`config.mk`:
```
export PLATFORM = ihp-sg13g2
export DESIGN_NAME = uart_tx_arbiter
export DESIGN_NICKNAME = d
export VERILOG_FILES = /design/src/rtl/uart_tx_arbiter.sv
export SDC_FILE = /design/constraint.sdc
export NUM_CORES = 1
export LEC_CHECK = 0
export BUFFER_PORTS_ARGS = -buffer_cell sg13g2_buf_2
export CAP_MARGIN = 20
export CORE_MARGIN = 25
export CORE_UTILIZATION = 48
export DETAILED_ROUTE_END_ITERATION = 6
export PLACE_DENSITY_LB_ADDON = 0.3
export SKIP_LAST_GASP = 1
export SLEW_MARGIN = 40
export SYNTH_ARGS = -nofsm -noshare
export SYNTH_HDL_FRONTEND = slang
export SYNTH_SLANG_ARGS = --single-unit
```
`constraint.sdc`:
```
create_clock -name clk -period 1.35 [get_ports clk]
set_input_delay 0.135 -clock clk [delete_from_list [all_inputs] [get_ports clk]]
set_output_delay 0.135 -clock clk [all_outputs]
set_load 0.01 [all_outputs]
```
`src/rtl/uart_tx_arbiter.sv`:
```
// Round-robin arbiter/sequencer sharing one UART transmitter among N_REQ byte requesters.
// Optional packet lock (hold grant until req_last) is enabled by defining UART_TX_ARB_PACKET_LOCK_EN.
module uart_tx_arbiter #(
  parameter int N_REQ  = 4,
  parameter int DATA_W = 8
) (
  input  logic                    clk,
  input  logic                    rst,
  input  logic [N_REQ-1:0]        req_valid,
  input  logic [N_REQ*DATA_W-1:0] req_data,
  input  logic [N_REQ-1:0]        req_last,
  output logic [N_REQ-1:0]        req_ready,
  output logic [DATA_W-1:0]       tx_data,
  output logic                    tx_start,
  input  logic                    tx_busy,
  output logic [N_REQ-1:0]        grant,
  output logic                    active,
  output logic [1:0]              dbg_state
);

  localparam int IDX_W = (N_REQ > 1) ? $clog2(N_REQ) : 1;

  typedef enum logic [1:0] {IDLE, LOAD, START, WAIT} state_t;

  state_t             state, state_nxt;
  logic [IDX_W-1:0]   cur, cur_nxt;
  logic [IDX_W-1:0]   last, last_nxt;
  logic [N_REQ-1:0]   grant_nxt;
  logic [DATA_W-1:0]  tx_data_nxt;
  logic               wait_first, wait_first_nxt;
  logic [N_REQ-1:0]   elig;
  logic               any_elig;
  logic [IDX_W-1:0]   win;

`ifdef UART_TX_ARB_PACKET_LOCK_EN
  // While locked, only the owner (always the last accepted requester) is eligible.
  logic locked;

  always_ff @(posedge clk) begin
    if (rst) begin
      locked <= 1'b0;
    end else if (state == LOAD && req_valid[cur]) begin
      locked <= ~req_last[cur];
    end
  end

  assign elig = locked ? (req_valid & (N_REQ'(1) << last)) : req_valid;
`else
  logic unused_last;
  assign unused_last = ^req_last;
  assign elig = req_valid;
`endif

  // Round-robin search starting one past the last served requester.
  always_comb begin
    int               j;
    logic [IDX_W-1:0] jx;
    win      = last;
    any_elig = 1'b0;
    j        = 0;
    jx       = '0;
    for (int k = 1; k <= N_REQ; k++) begin
      j = int'(last) + k;
      if (j >= N_REQ) j = j - N_REQ;
      jx = IDX_W'(j);
      if (!any_elig && elig[jx]) begin
        win      = jx;
        any_elig = 1'b1;
      end
    end
  end

  // Handshake: a byte moves on the edge where req_valid[i] and req_ready[i] are both 1;
  // req_ready is a single-cycle pulse in LOAD, suppressed while rst is asserted.
  always_comb begin
    state_nxt      = state;
    cur_nxt        = cur;
    last_nxt       = last;
    grant_nxt      = grant;
    tx_data_nxt    = tx_data;
    wait_first_nxt = wait_first;
    req_ready      = '0;
    case (state)
      IDLE: begin
        if (!tx_busy && any_elig) begin
          cur_nxt   = win;
          grant_nxt = N_REQ'(1) << win;
          state_nxt = LOAD;
        end
      end
      LOAD: begin
        if (req_valid[cur]) begin
          if (!rst) req_ready = grant;
          tx_data_nxt = req_data[cur*DATA_W +: DATA_W];
          last_nxt    = cur;
          state_nxt   = START;
        end else begin
          grant_nxt = '0;
          state_nxt = IDLE;
        end
      end
      START: begin
        wait_first_nxt = 1'b1;
        state_nxt      = WAIT;
      end
      WAIT: begin
        // tx_busy only rises the cycle after tx_start, so the first WAIT cycle is blind.
        if (wait_first) begin
          wait_first_nxt = 1'b0;
        end else if (!tx_busy) begin
          grant_nxt = '0;
          state_nxt = IDLE;
        end
      end
      default: state_nxt = IDLE;
    endcase
  end

  always_ff @(posedge clk) begin
    if (rst) begin
      state      <= IDLE;
      cur        <= '0;
      last       <= IDX_W'(N_REQ - 1);
      grant      <= '0;
      tx_data    <= '0;
      wait_first <= 1'b0;
    end else begin
      state      <= state_nxt;
      cur        <= cur_nxt;
      last       <= last_nxt;
      grant      <= grant_nxt;
      tx_data    <= tx_data_nxt;
      wait_first <= wait_first_nxt;
    end
  end

  assign tx_start  = (state == START);
  assign active    = (state != IDLE);
  assign dbg_state = state;

endmodule
```
# After elaboration in Yosys (flattened, before gate mapping)
# Cells that the tools add are included.
word_totals:
  ff_bits: 19
  input_bits: 43
  output_inout_bits: 20
classes:
  n_addsub: 8
  n_lt_le_gt_ge: 9
  eq_ne: 7
  shifts: 2
  mux: 36
  n_reduce_logical: 16
ops:
  columns: ["operator", "count"]
  rows:
  - ["indexed part select 32 x 6 -> 8 bit", 1]
  - ["two-way mux 4 bit", 7]
  - ["two-way mux 2 bit", 12]
  - ["< comparator 2 x 3 -> 1 bit, second input constant", 5]
  - ["case mux 4 bit (3 select lines)", 1]
  - ["binary-select mux 1 bit (select 2 bit)", 5]
  - ["greater-or-equal comparator 3 bit, second input constant", 3]
  - ["two-way mux 1 bit", 9]
  - ["inequality test 2 bit, second input constant", 4]
  - ["case mux 2 bit (4 select lines)", 1]
  - ["subtractor 2 x 1 -> 2 bit, second input constant", 4]
  - ["adder 2 x 2 -> 3 bit, second input constant", 2]
  - ["AND reduction 5 bit", 1]
  - ["adder 2 x 3 -> 4 bit, second input constant", 1]
  - ["equality test 2 bit, second input constant", 2]
  - ["greater-or-equal comparator 4 x 3 -> 1 bit, second input constant", 1]
  - ["logical AND 1 bit", 4]
  - ["logical NOT 1 bit", 4]
  - ["AND reduction 2 bit", 2]
  - ["nonzero test 2 bit", 2]
  - ["left shift 1 x 2 -> 4 bit, first input constant", 1]
  - ["adder 2 x 1 -> 3 bit, second input constant", 1]
  - ["AND reduction 3 bit", 1]
  - ["nonzero test 3 bit", 1]
  - ["other kinds (3)", 3]

# Logic depth before layout (Yosys ltp)
# Gate-level depths: netlist of the first run.
logic_depth:
  word_depth: 18
  depth_mapped: 6
  mapped_depth_nobuf: 5

# Worst setup path after synthesis of the first run
# Ideal clock, no wire load.
synth_timing:
  path_type: "register -> register"
  from: "register state[0] (netlist: dbg_state[0])"
  to: "register grant[0]"
  setup_time_ns: 0.122
  arrival_time_ns: 0.891
  path_slack_ns: 0.337
  stages_incl_launch_ff: 6
  synth_period_minus_slack_ns: 1.013
  path_cell_list: "dfrbpq_1 > nor2b_1 > nor2b_1 > or3_1 > buf_4 > mux2_1"
synth_between:
  elab_chain_len: 3
  word_cells_on_any_way: 10
  cone_classes: "6 x eq/ne; 1 x mux; 3 x reduce/logical"
synth_rtl:
  columns: ["item", "line_no", "source"]
  rows:
  - ["from (decl)", "25", "state_t state, state_nxt;"]
  - ["from (signal assigned)", "128", "state <= state_nxt;"]
  - ["equality test 2 x 1 -> 1 bit, or another cell as far along", "83", "case (state)"]
  - ["inequality test 2 bit (no line) or nonzero test 3 bit (tied branches)", null, null]
  - ["AND reduction 5 bit (no line)", null, null]
  - ["to (signal assigned)", "131", "grant <= grant_nxt;"]
  - ["to (decl)", "16", "output logic [N_REQ-1:0] grant,"]
# Parallel ways exist; a longest one is shown, timed or not.
# A chain may end at the register's enable or synchronous reset.

# Worst setup path after layout of the first run
layout_timing:
  from: "register cur[1]"
  to: "output port req_ready[0]"
layout_between:
  elab_chain_len: 4
layout_rtl:
  columns: ["item", "line_no", "source"]
  rows:
  - ["from (decl)", "26", "logic [IDX_W-1:0] cur, cur_nxt;"]
  - ["from (signal assigned)", "129", "cur <= cur_nxt;"]
  - ["binary-select mux 1 bit (select 2 bit)", "92", "if (req_valid[cur]) begin"]
  - ["two-way mux 1 bit (not written as such)", "92", null]
  - ["two-way mux 4 bit", "92", null]
  - ["two-way mux 4 bit", "83", null]
  - ["to (decl)", "12", "output logic [N_REQ-1:0] req_ready,"]
# No other way between the ends. The select of a mux whose other input is x is not followed.

==> results of run 1 <==
[area by class of cell]
type,instances,area (sq um),area share
Tie cell,19,138,0.0476
Timing Repair Buffer,67,593,0.205
Inverter,1,5.44,0.00188
Sequential cell,19,931,0.321
Multi-Input combinational cell,95,1180,0.407
Clock buffer,5,45.4,0.0156
Clock inverter,1,5.44,0.00188
[worst min-delay path, delay by kind of cell]
family | cells | cell delay (ps)
AOI/OAI and AO/OA | 1 | 50
buffers and inverters | 1 | 80
and+or+nand+nor | 1 | 80
[kinds of logic after synthesis]
logic type	count (synthesis)
and+or+nand+nor	59
AOI/OAI and AO/OA	22
DFF	19
muxes	14
buffers and inverters	8
other	1
[layer usage]
| layer | global-route usage | share of wire | vias to the layer above |
|---|---|---|---|
| Metal5 | 0 | 0 | - |
| Metal4 | 0 | 0.036 | 0 |
| Metal3 | 0.0753 | 0.37 | 32 |
| Metal2 | 0.160 | 0.59 | 523 |
| Metal1 | - | - | 609 |
[flip-flops by register name, indices dropped and copies added (netlist names)]
signal and flops:
tx_data 8, grant 4, cur 2, dbg_state 2, last 2, wait_first 1
[through the flow]
| stage | cells | utilization |
|---|---|---|
| after floorplan | 141 | - |
| after global placement | 201 | 0.663 |
| after detailed placement | 201 | 0.663 |
| after CTS | 207 | 0.675 |
| after global routing | 207 | 0.676 |
| final | 207 | 0.676 |
[power by group]
part           switching (W)  internal, W
clock               0.000124    0.0000761
combinational       0.000107     0.000133
sequential         0.0000190     0.000793
[cell usage in the layout (no fill, tap or decap)]
master,instances
sg13g2_a21o_1,1
sg13g2_a21oi_1,13
sg13g2_and2_1,5
sg13g2_buf_1,8
sg13g2_buf_2,64
sg13g2_dfrbpq_1,19
sg13g2_inv_1,2
sg13g2_mux2_1,5
sg13g2_mux4_1,9
sg13g2_nand2_1,17
sg13g2_nand2_2,1
sg13g2_nand2b_1,6
sg13g2_nand3_1,1
sg13g2_nand3b_1,1
sg13g2_nand4_1,2
sg13g2_nor2_1,8
sg13g2_nor2_2,1
sg13g2_nor2b_1,6
sg13g2_nor2b_2,2
sg13g2_nor3_1,1
sg13g2_nor4_1,2
sg13g2_nor4_2,2
sg13g2_o21ai_1,8
sg13g2_or2_1,2
sg13g2_or3_1,2
sg13g2_tiehi,19
[worst min-delay path by stage]
stage                            start                        end
2_1_floorplan                  tx_busy  dbg_state[0]$_SDFFE_PP0P_
3_3_place_gp   tx_data[4]$_SDFFE_PP0P_    tx_data[4]$_SDFFE_PP0P_
3_5_place_dp   tx_data[5]$_SDFFE_PP0P_    tx_data[5]$_SDFFE_PP0P_
4_1_cts                            rst      grant[1]$_SDFFE_PP0P_
5_1_grt                            rst      grant[1]$_SDFFE_PP0P_
6_report                           rst      grant[3]$_SDFFE_PP0P_
==> impl_metrics.toml, run 1 <==
[logic_synthesis]
synth.area.top_cells = "sg13g2_dfrbpq_1, sg13g2_mux4_1, sg13g2_nand2_1"
post_synthesis_compound_gate_area_fraction = 0.0932
mappedNetlistArea_sq_um = 2180
synthesis.yosys.warnings = 1
synth_flop_cell = "sg13g2_dfrbpq_1"
synth.largest_area_cell = "sg13g2_dfrbpq_1"
most_numerous_cell_in_the_yosys_netlist = "sg13g2_dfrbpq_1"
postSynthCellCount = 123
yosys-mux-area-fraction = 0.199
synth_cell_types = 26
yosys_register_bits = 19
synth-seq-area-share = 0.427
post_synth.cell_area_avg_sq_um = 17.7
synth_top_area_share = 0.427
synth_xor_area_frac = 0
synth.cells.most_frequent = "sg13g2_dfrbpq_1, sg13g2_nand2_1, sg13g2_a21oi_1"
dominant_combinational_cell_family_by_area_after_synthesis = "simple AND/OR/NAND/NOR gates"
synth_simple_gate_area_share = 0.246

[floorplan]
core_region_area_sq_um = 4290
num_io_pins = 63
tap-cell-count = 0
initial_utilization = 0.509
die_h_microns = 117
die_x_microns = 117
placement_rows = 17
floorplan.die_area_sq_um = 13800

[detailed_routing]
routedWlPerCell_microns = 27.0
first_iter_violations = 108
metal3WireLength_microns = 2080
routed-via-count = 1164
detail_route.drc_violations = 0
length_of_routed_metal4_wiring_microns = 199
avgViaCountPerCell = 5.62
detailedRoute.firstPassIterationCount = 4
routed_wl_microns = 5600
metal2Wirelength_microns = 3320
antenna_violating_nets_post_route = 0

[setup_path]
cp_data_arrival_time_ps = 1100
timing.critical_path.buf_inv = 1
worst-setup-path-type = "flop to primary output"
cp-start-kind = "flop"
kind_of_cell_adding_the_most_delay_to_the_critical_path = "simple AND/OR/NAND/NOR gates"
worst_setup_path_end_kind = "primary output"
setup.worst_path.start = "cur[1]$_SDFFE_PP0P_"
r2r-end = "grant[1]$_SDFFE_PP0P_"
critical_path.max_stage_delay_ps = 260
cp.required_ps = 1220
crit_path_end = "req_ready[0]"
timing.critical_path.depth = 5
timing.rr.start = "dbg_state[0]$_SDFFE_PP0P_"
rrSetupSlack_ps = 240
critical_path.max_fanout = 5
crit_slowest_cell = "sg13g2_mux4_1"
cp_cell_instances = "mux4_1, nand2_2, nor2_2, and2_1, buf_2"
worst-r2r-cell-count = 6

[clock_network]
clkTransAtPathRegs_ps = 50
cts_sinks = 19
cts.htree.levels = 2
cts_inserted_buffers = 5
cts_tree = "done"
cts_resized = 0
root_buf_cell = "sg13g2_buf_2"
post_cts_hold_buffer_count = 0
cts.path.max_buffers = 2
postCtsSetupRepairBufs = 0
worstSkewPairLatency_ps = 190

[hold_path]
min_path_type = "input pin to flop"
hold_path_depth = 3

[pwr]
leakage_nw = 102
vdd_drop_max_v = 0.00408
total_power_w = 0.00125
power_density_cells_nw_per_um2 = 432

[sta]
finalWorstPathRequiredPeriod_ps = 1230
rsz0062_at_grt = "false"
setup_violations = 0
report.final.slew_viol_count = 0
drv_fanout = 0
max_clock_freq_ghz = 0.813
final.hold.worst_slack_ps = 191
post_route_fraction_of_the_period_consumed_by_the_critical_path = 0.912
report.final.hold_viol_count = 0
worst_slew_pin_slew_ps = 224
fin_tns_setup_ps = 0
fin_skew_ps = 10.0
max-slew-margin-rel = 0.911
final_critical_path_setup_slack_ps = 119

[final_layout]
fillers = 217
layout-drive-gt1-share = 0.338
antenna_cells = 0
fin_nets = 251
postLayoutCellArea_sq_um = 2900
synthToLayoutAreaGrowth_pct = 32.9

[grt]
antenna_violations_before_repair = 0
grt_start_max_net_pins = 9
track_usage = 0.0563
grt_first_pass_wirelength_microns = 8450
first_global_vias = 1191
gr-total-overflow = 0

[place]
dp_worst_setup_slack_ps = 201
place_area_sq_um = 2840
finalWeightedCongestion = 0.543
numPortBuffers = 58
dp.final_hpwl_microns = 4830

[outcome]
outcome = "complete, no violations"

[run]
cap_viol_max_count = 0
(Power assumes the default switching activity.)
==> run 2: changes to the inputs <==
--- a/config.mk
+++ b/config.mk
@@ -10,6 +10,7 @@
 export CORE_MARGIN = 25
 export CORE_UTILIZATION = 48
 export DETAILED_ROUTE_END_ITERATION = 6
+export MAX_ROUTING_LAYER = Metal4
 export PLACE_DENSITY_LB_ADDON = 0.3
 export SKIP_LAST_GASP = 1
 export SLEW_MARGIN = 40
==> constraint.sdc (replaced) <==
create_clock -name clk -period 1.35 [get_ports clk]
set_input_delay 0.135 -clock clk [delete_from_list [all_inputs] [get_ports clk]]
set_output_delay 0.135 -clock clk [all_outputs]
set_load 0.1 [all_outputs]
==> impl_metrics.toml, run 2 (same netlist as run 1, synthesis figures left out) <==
[sta]
report.final.hold_viol_count = 0
report.final.slew_viol_count = 0
finalWorstPathRequiredPeriod_ps = 1250
drv_fanout = 0
fin_skew_ps = 13.1
max-slew-margin-rel = 0.852
max_clock_freq_ghz = 0.798
final.hold.worst_slack_ps = 180
final_critical_path_setup_slack_ps = 97.6
worst_slew_pin_slew_ps = 372
rsz0062_at_grt = "false"
post_route_fraction_of_the_period_consumed_by_the_critical_path = 0.928
setup_violations = 0

[clock_network]
post_cts_hold_buffer_count = 0
cts_sinks = 19
cts.htree.levels = 2
root_buf_cell = "sg13g2_buf_2"
worstSkewPairLatency_ps = 190
cts_tree = "done"
cts.path.max_buffers = 2
clkTransAtPathRegs_ps = 70
cts_inserted_buffers = 5

[grt]
track_usage = 0.0750
grt_start_max_net_pins = 9
antenna_violations_before_repair = 0
gr-total-overflow = 0
first_global_vias = 1197
grt_first_pass_wirelength_microns = 8080

[pwr]
vdd_drop_max_v = 0.00325
total_power_w = 0.00137
leakage_nw = 95.1
power_density_cells_nw_per_um2 = 443

[place]
dp_worst_setup_slack_ps = 163
finalWeightedCongestion = 0.678
place_area_sq_um = 2990
numPortBuffers = 58
dp.final_hpwl_microns = 4670

[outcome]
outcome = "complete, no violations"

[detailed_routing]
routed_wl_microns = 5430
first_iter_violations = 61
detailedRoute.firstPassIterationCount = 4
antenna_violating_nets_post_route = 0
avgViaCountPerCell = 5.36
routedWlPerCell_microns = 25.4
detail_route.drc_violations = 0
routed-via-count = 1147

[hold_path]
min_path_type = "input pin to flop"

[final_layout]
antenna_cells = 0
layout-drive-gt1-share = 0.346
synthToLayoutAreaGrowth_pct = 42.3
fin_nets = 256
layout_commonest_cell = "sg13g2_buf_2"
biggestRegsByFlops = "tx_data x8, grant x4"
largest_register_ffs = 8
postLayoutCellArea_sq_um = 3100
fin_util = 0.724
top_register = "tx_data"
most_used_cells_in_the_layout_excluding_fill_and_tap_cells = "sg13g2_buf_2, sg13g2_tiehi, sg13g2_dfrbpq_1"

[setup_path]
timing.rr.start = "cur[0]$_SDFFE_PP0P_"
r2r-end = "tx_data[1]$_SDFFE_PP0P_"
timing.critical_path.buf_inv = 1
cp.required_ps = 1220
setup.worst_path.start = "cur[1]$_SDFFE_PP0P_"
timing.critical_path.depth = 5
worst_setup_path_end_kind = "primary output"
cp-start-kind = "flop"
critical_path.max_fanout = 5
crit_path_end = "req_ready[3]"
cp_cell_instances = "mux4_1, nand2_2, nor2_2, and2_1, buf_16"
worst-r2r-cell-count = 4
rrSetupSlack_ps = 200
worst-setup-path-type = "flop to primary output"
kind_of_cell_adding_the_most_delay_to_the_critical_path = "simple AND/OR/NAND/NOR gates"
crit_slowest_cell = "sg13g2_mux4_1"
cp_data_arrival_time_ps = 1120
critical_path.max_stage_delay_ps = 240

[floorplan]
placement_rows = 17
floorplan.die_area_sq_um = 13800
num_io_pins = 63
tap-cell-count = 0
die_x_microns = 117
die_h_microns = 117
core_region_area_sq_um = 4290
initial_utilization = 0.509

[run]
cap_viol_max_count = 0
==> run 2: changes by cell type in the layout (fill, tap and decap cells not counted), sizes merged <==
cell,previous run,this run
buf,72,79
==> run 2: metrics by stage <==
stage               cells  setup TNS, ps
floorplan             141           -231
global route          214              0
global placement      201              0
CTS                   209              0
detailed placement    201              0
finish                214              0
==> run 2: area by class of cell <==
cell class	instances	area (sq um)
multi-input cells	95	1190
fillers	211	1180
flip-flops and latches	19	933
repair buffers	72	775
tie cells	19	138
clock buffers	7	59.9
clock inverters	1	5.44
inverters	1	5.44
==> run 2: where the power goes <==
| group | total [W] | internal [W] | switching (W) |
|---|---|---|---|
| clock network | 0.000223 | 0.0000926 | 0.000130 |
| logic | 0.000341 | 0.000139 | 0.000203 |
| registers | 0.000811 | 0.000793 | 0.0000175 |
==> run 2: worst min path at each step <==
| stage | from | end | slack [ps] | cells past startpoint |
|---|---|---|---|---|
| 2_1_floorplan | tx_busy | dbg_state[0]$_SDFFE_PP0P_ | 280 | 2 |
| 3_3_place_gp | tx_data[3]$_SDFFE_PP0P_ | tx_data[3]$_SDFFE_PP0P_ | 290 | 2 |
| 3_5_place_dp | tx_data[0]$_SDFFE_PP0P_ | tx_data[0]$_SDFFE_PP0P_ | 290 | 2 |
| 4_1_cts | rst | grant[1]$_SDFFE_PP0P_ | 170 | 3 |
| 5_1_grt | rst | grant[1]$_SDFFE_PP0P_ | 180 | 3 |
| 6_report | rst | grant[1]$_SDFFE_PP0P_ | 180 | 3 |
==> run 2: worst register-to-register path: stages (launching register included) <==
cell             delay, ps
sg13g2_dfrbpq_1        250
sg13g2_buf_1           340
sg13g2_mux4_1          340
sg13g2_nand2_1          50
sg13g2_a21oi_1          60
==> run 2: timing repair <==
item	in CTS	in global routing
setup buffers	0	5
gates resized for setup	1	3
pin swaps	0	1
endpoints found under the setup margin	4	4
==> run 2: routing by layer <==
metal / GRT usage / vias up / wire [microns]
Metal5: - / - / 0
Metal3: 0.0787 / 25 / 2160
Metal2: 0.145 / 501 / 3160
Metal1: - / 621 / -
Metal4: 0 / 0 / 109
==> run 3: changes to the inputs <==
--- a/config.mk
+++ b/config.mk
@@ -10,6 +10,7 @@
 export CORE_MARGIN = 25
 export CORE_UTILIZATION = 48
 export DETAILED_ROUTE_END_ITERATION = 6
+export HOLD_SLACK_MARGIN = 0.06
 export MAX_ROUTING_LAYER = Metal4
 export PLACE_DENSITY_LB_ADDON = 0.3
 export SKIP_LAST_GASP = 1
==> constraint.sdc (replaced) <==
create_clock -name clk -period 1.35 [get_ports clk]
set_input_delay 0.0675 -clock clk [delete_from_list [all_inputs] [get_ports clk]]
set_output_delay 0.0675 -clock clk [all_outputs]
set_load 0.1 [all_outputs]
==> impl_metrics.toml, run 3 (same netlist as run 1, synthesis figures left out) <==
[final_layout]
multi_input_area_sq_um = 1180
regArea_sq_um = 933
biggestRegsByFlops = "tx_data x8, grant x4"
layout_commonest_cell = "sg13g2_buf_2"
most_used_cells_in_the_layout_excluding_fill_and_tap_cells = "sg13g2_buf_2, sg13g2_tiehi, sg13g2_dfrbpq_1"
top_register = "tx_data"
antenna_cells = 0
largest_register_ffs = 8
stdcell_count = 211
synthToLayoutAreaGrowth_pct = 41.0
fillers = 198
layout-drive-gt1-share = 0.336
fin_nets = 253

[sta]
fin_skew_ps = 13.2
setup_violations = 0
fin_tns_setup_ps = 0
post_route_fraction_of_the_period_consumed_by_the_critical_path = 0.861
worst_slew_pin_slew_ps = 228
finalWorstPathRequiredPeriod_ps = 1160
report.final.slew_viol_count = 0
report.final.hold_viol_count = 0
max-slew-margin-rel = 0.909
max_clock_freq_ghz = 0.860
rsz0062_at_grt = "false"
drv_fanout = 0

[clock_network]
cts.htree.levels = 2
worstSkewPairLatency_ps = 200
cts_sinks = 19
clkTransAtPathRegs_ps = 60
cts_tree = "done"
cts_inserted_buffers = 5
root_buf_cell = "sg13g2_buf_2"
cts.path.max_buffers = 2
post_cts_hold_buffer_count = 0

[detailed_routing]
routed_wl_microns = 5530
routed-via-count = 1146
antenna_violating_nets_post_route = 0
detail_route.drc_violations = 0
avgViaCountPerCell = 5.43
first_iter_violations = 146
detailedRoute.firstPassIterationCount = 4
routedWlPerCell_microns = 26.2

[setup_path]
worst-r2r-cell-count = 5
setup.worst_path.start = "cur[1]$_SDFFE_PP0P_"
r2r-end = "last[0]$_SDFFE_PP1P_"
worst_setup_path_end_kind = "primary output"
worst-setup-path-type = "flop to primary output"
critical_path.max_fanout = 4
cp_data_arrival_time_ps = 1100
timing.rr.start = "cur[1]$_SDFFE_PP0P_"
cp-start-kind = "flop"
rrSetupSlack_ps = 260
crit_path_end = "req_ready[0]"
cp.required_ps = 1280

[grt]
grt_first_pass_wirelength_microns = 8340
antenna_violations_before_repair = 0
gr-total-overflow = 0
grt_start_max_net_pins = 9
first_global_vias = 1225
track_usage = 0.0782

[floorplan]
placement_rows = 17
tap-cell-count = 0
die_h_microns = 117
num_io_pins = 63
die_x_microns = 117
initial_utilization = 0.509
floorplan.die_area_sq_um = 13800
core_region_area_sq_um = 4290

[outcome]
outcome = "complete, no violations"

[pwr]
power_density_cells_nw_per_um2 = 445
leakage_nw = 98.6
vdd_drop_max_v = 0.00401

[place]
finalWeightedCongestion = 0.677
numPortBuffers = 58
placed_instances = 201
dp.final_hpwl_microns = 4630

[run]
cap_viol_max_count = 0

[hold_path]
min_path_type = "input pin to flop"
[run 3: cell count changes in the layout (fill, tap and decap cells not counted), sizes merged]
cell  delta
buf      -3
[run 3: metal layers]
layer   wire, microns  global-route usage
Metal5              0                   -
Metal4            187            0.000337
Metal3           2200              0.0779
Metal2           3140               0.157
[run 3: stage by stage]
stage | setup WS (ps) | util | hold WS (ps) | total power (W) | area, sq um
floorplan | 9.82 | - | 211 | 0.00107 | 2320
global placement | 265 | 0.698 | 287 | 0.00115 | 2990
CTS | 66.3 | 0.714 | 121 | 0.00138 | 3060
global route | 71.5 | 0.717 | 125 | 0.00143 | 3080
detailed placement | 198 | 0.698 | 289 | 0.00116 | 2990
finish | 187 | 0.717 | 140 | 0.00137 | 3080
[run 3: how the worst min path moves through the flow]
stage | startpoint | to | slack [ps] | depth (start not counted)
6_report | tx_busy | dbg_state[0]$_SDFFE_PP0P_ | 140 | 3
5_1_grt | tx_busy | dbg_state[0]$_SDFFE_PP0P_ | 120 | 3
4_1_cts | tx_busy | cur[0]$_SDFFE_PP0P_ | 120 | 4
3_5_place_dp | tx_data[6]$_SDFFE_PP0P_ | tx_data[6]$_SDFFE_PP0P_ | 290 | 2
3_3_place_gp | tx_data[5]$_SDFFE_PP0P_ | tx_data[5]$_SDFFE_PP0P_ | 290 | 2
2_1_floorplan | tx_busy | dbg_state[0]$_SDFFE_PP0P_ | 210 | 2
[run 3: area by class of cell]
cell class,instances,share of cell area
Inverter,1,0.00177
Multi-Input combinational cell,95,0.384
Sequential cell,19,0.303
Clock buffer,7,0.0195
Tie cell,19,0.0448
Timing Repair Buffer,69,0.245
Clock inverter,1,0.00177
[run 3: timing repair]
action,in CTS,in global routing
setup buffers,0,2
endpoints found under the setup margin,4,4
resized for setup,1,0
pin swaps,0,1
[run 3: critical path, stage by stage (launching register included)]
cell             delay (ps)
sg13g2_dfrbpq_1         200
sg13g2_mux4_1           250
sg13g2_nand2_2           90
sg13g2_nor2_2           100
sg13g2_and2_1           160
sg13g2_buf_16           110
[run 3: report_power, final]
group / total [W] / internal [W] / switching, W
clock: 0.000219 / 0.0000924 / 0.000127
sequential: 0.000811 / 0.000794 / 0.0000176
combinational: 0.000339 / 0.000136 / 0.000203
total: 0.00137 / 0.00102 / 0.000347
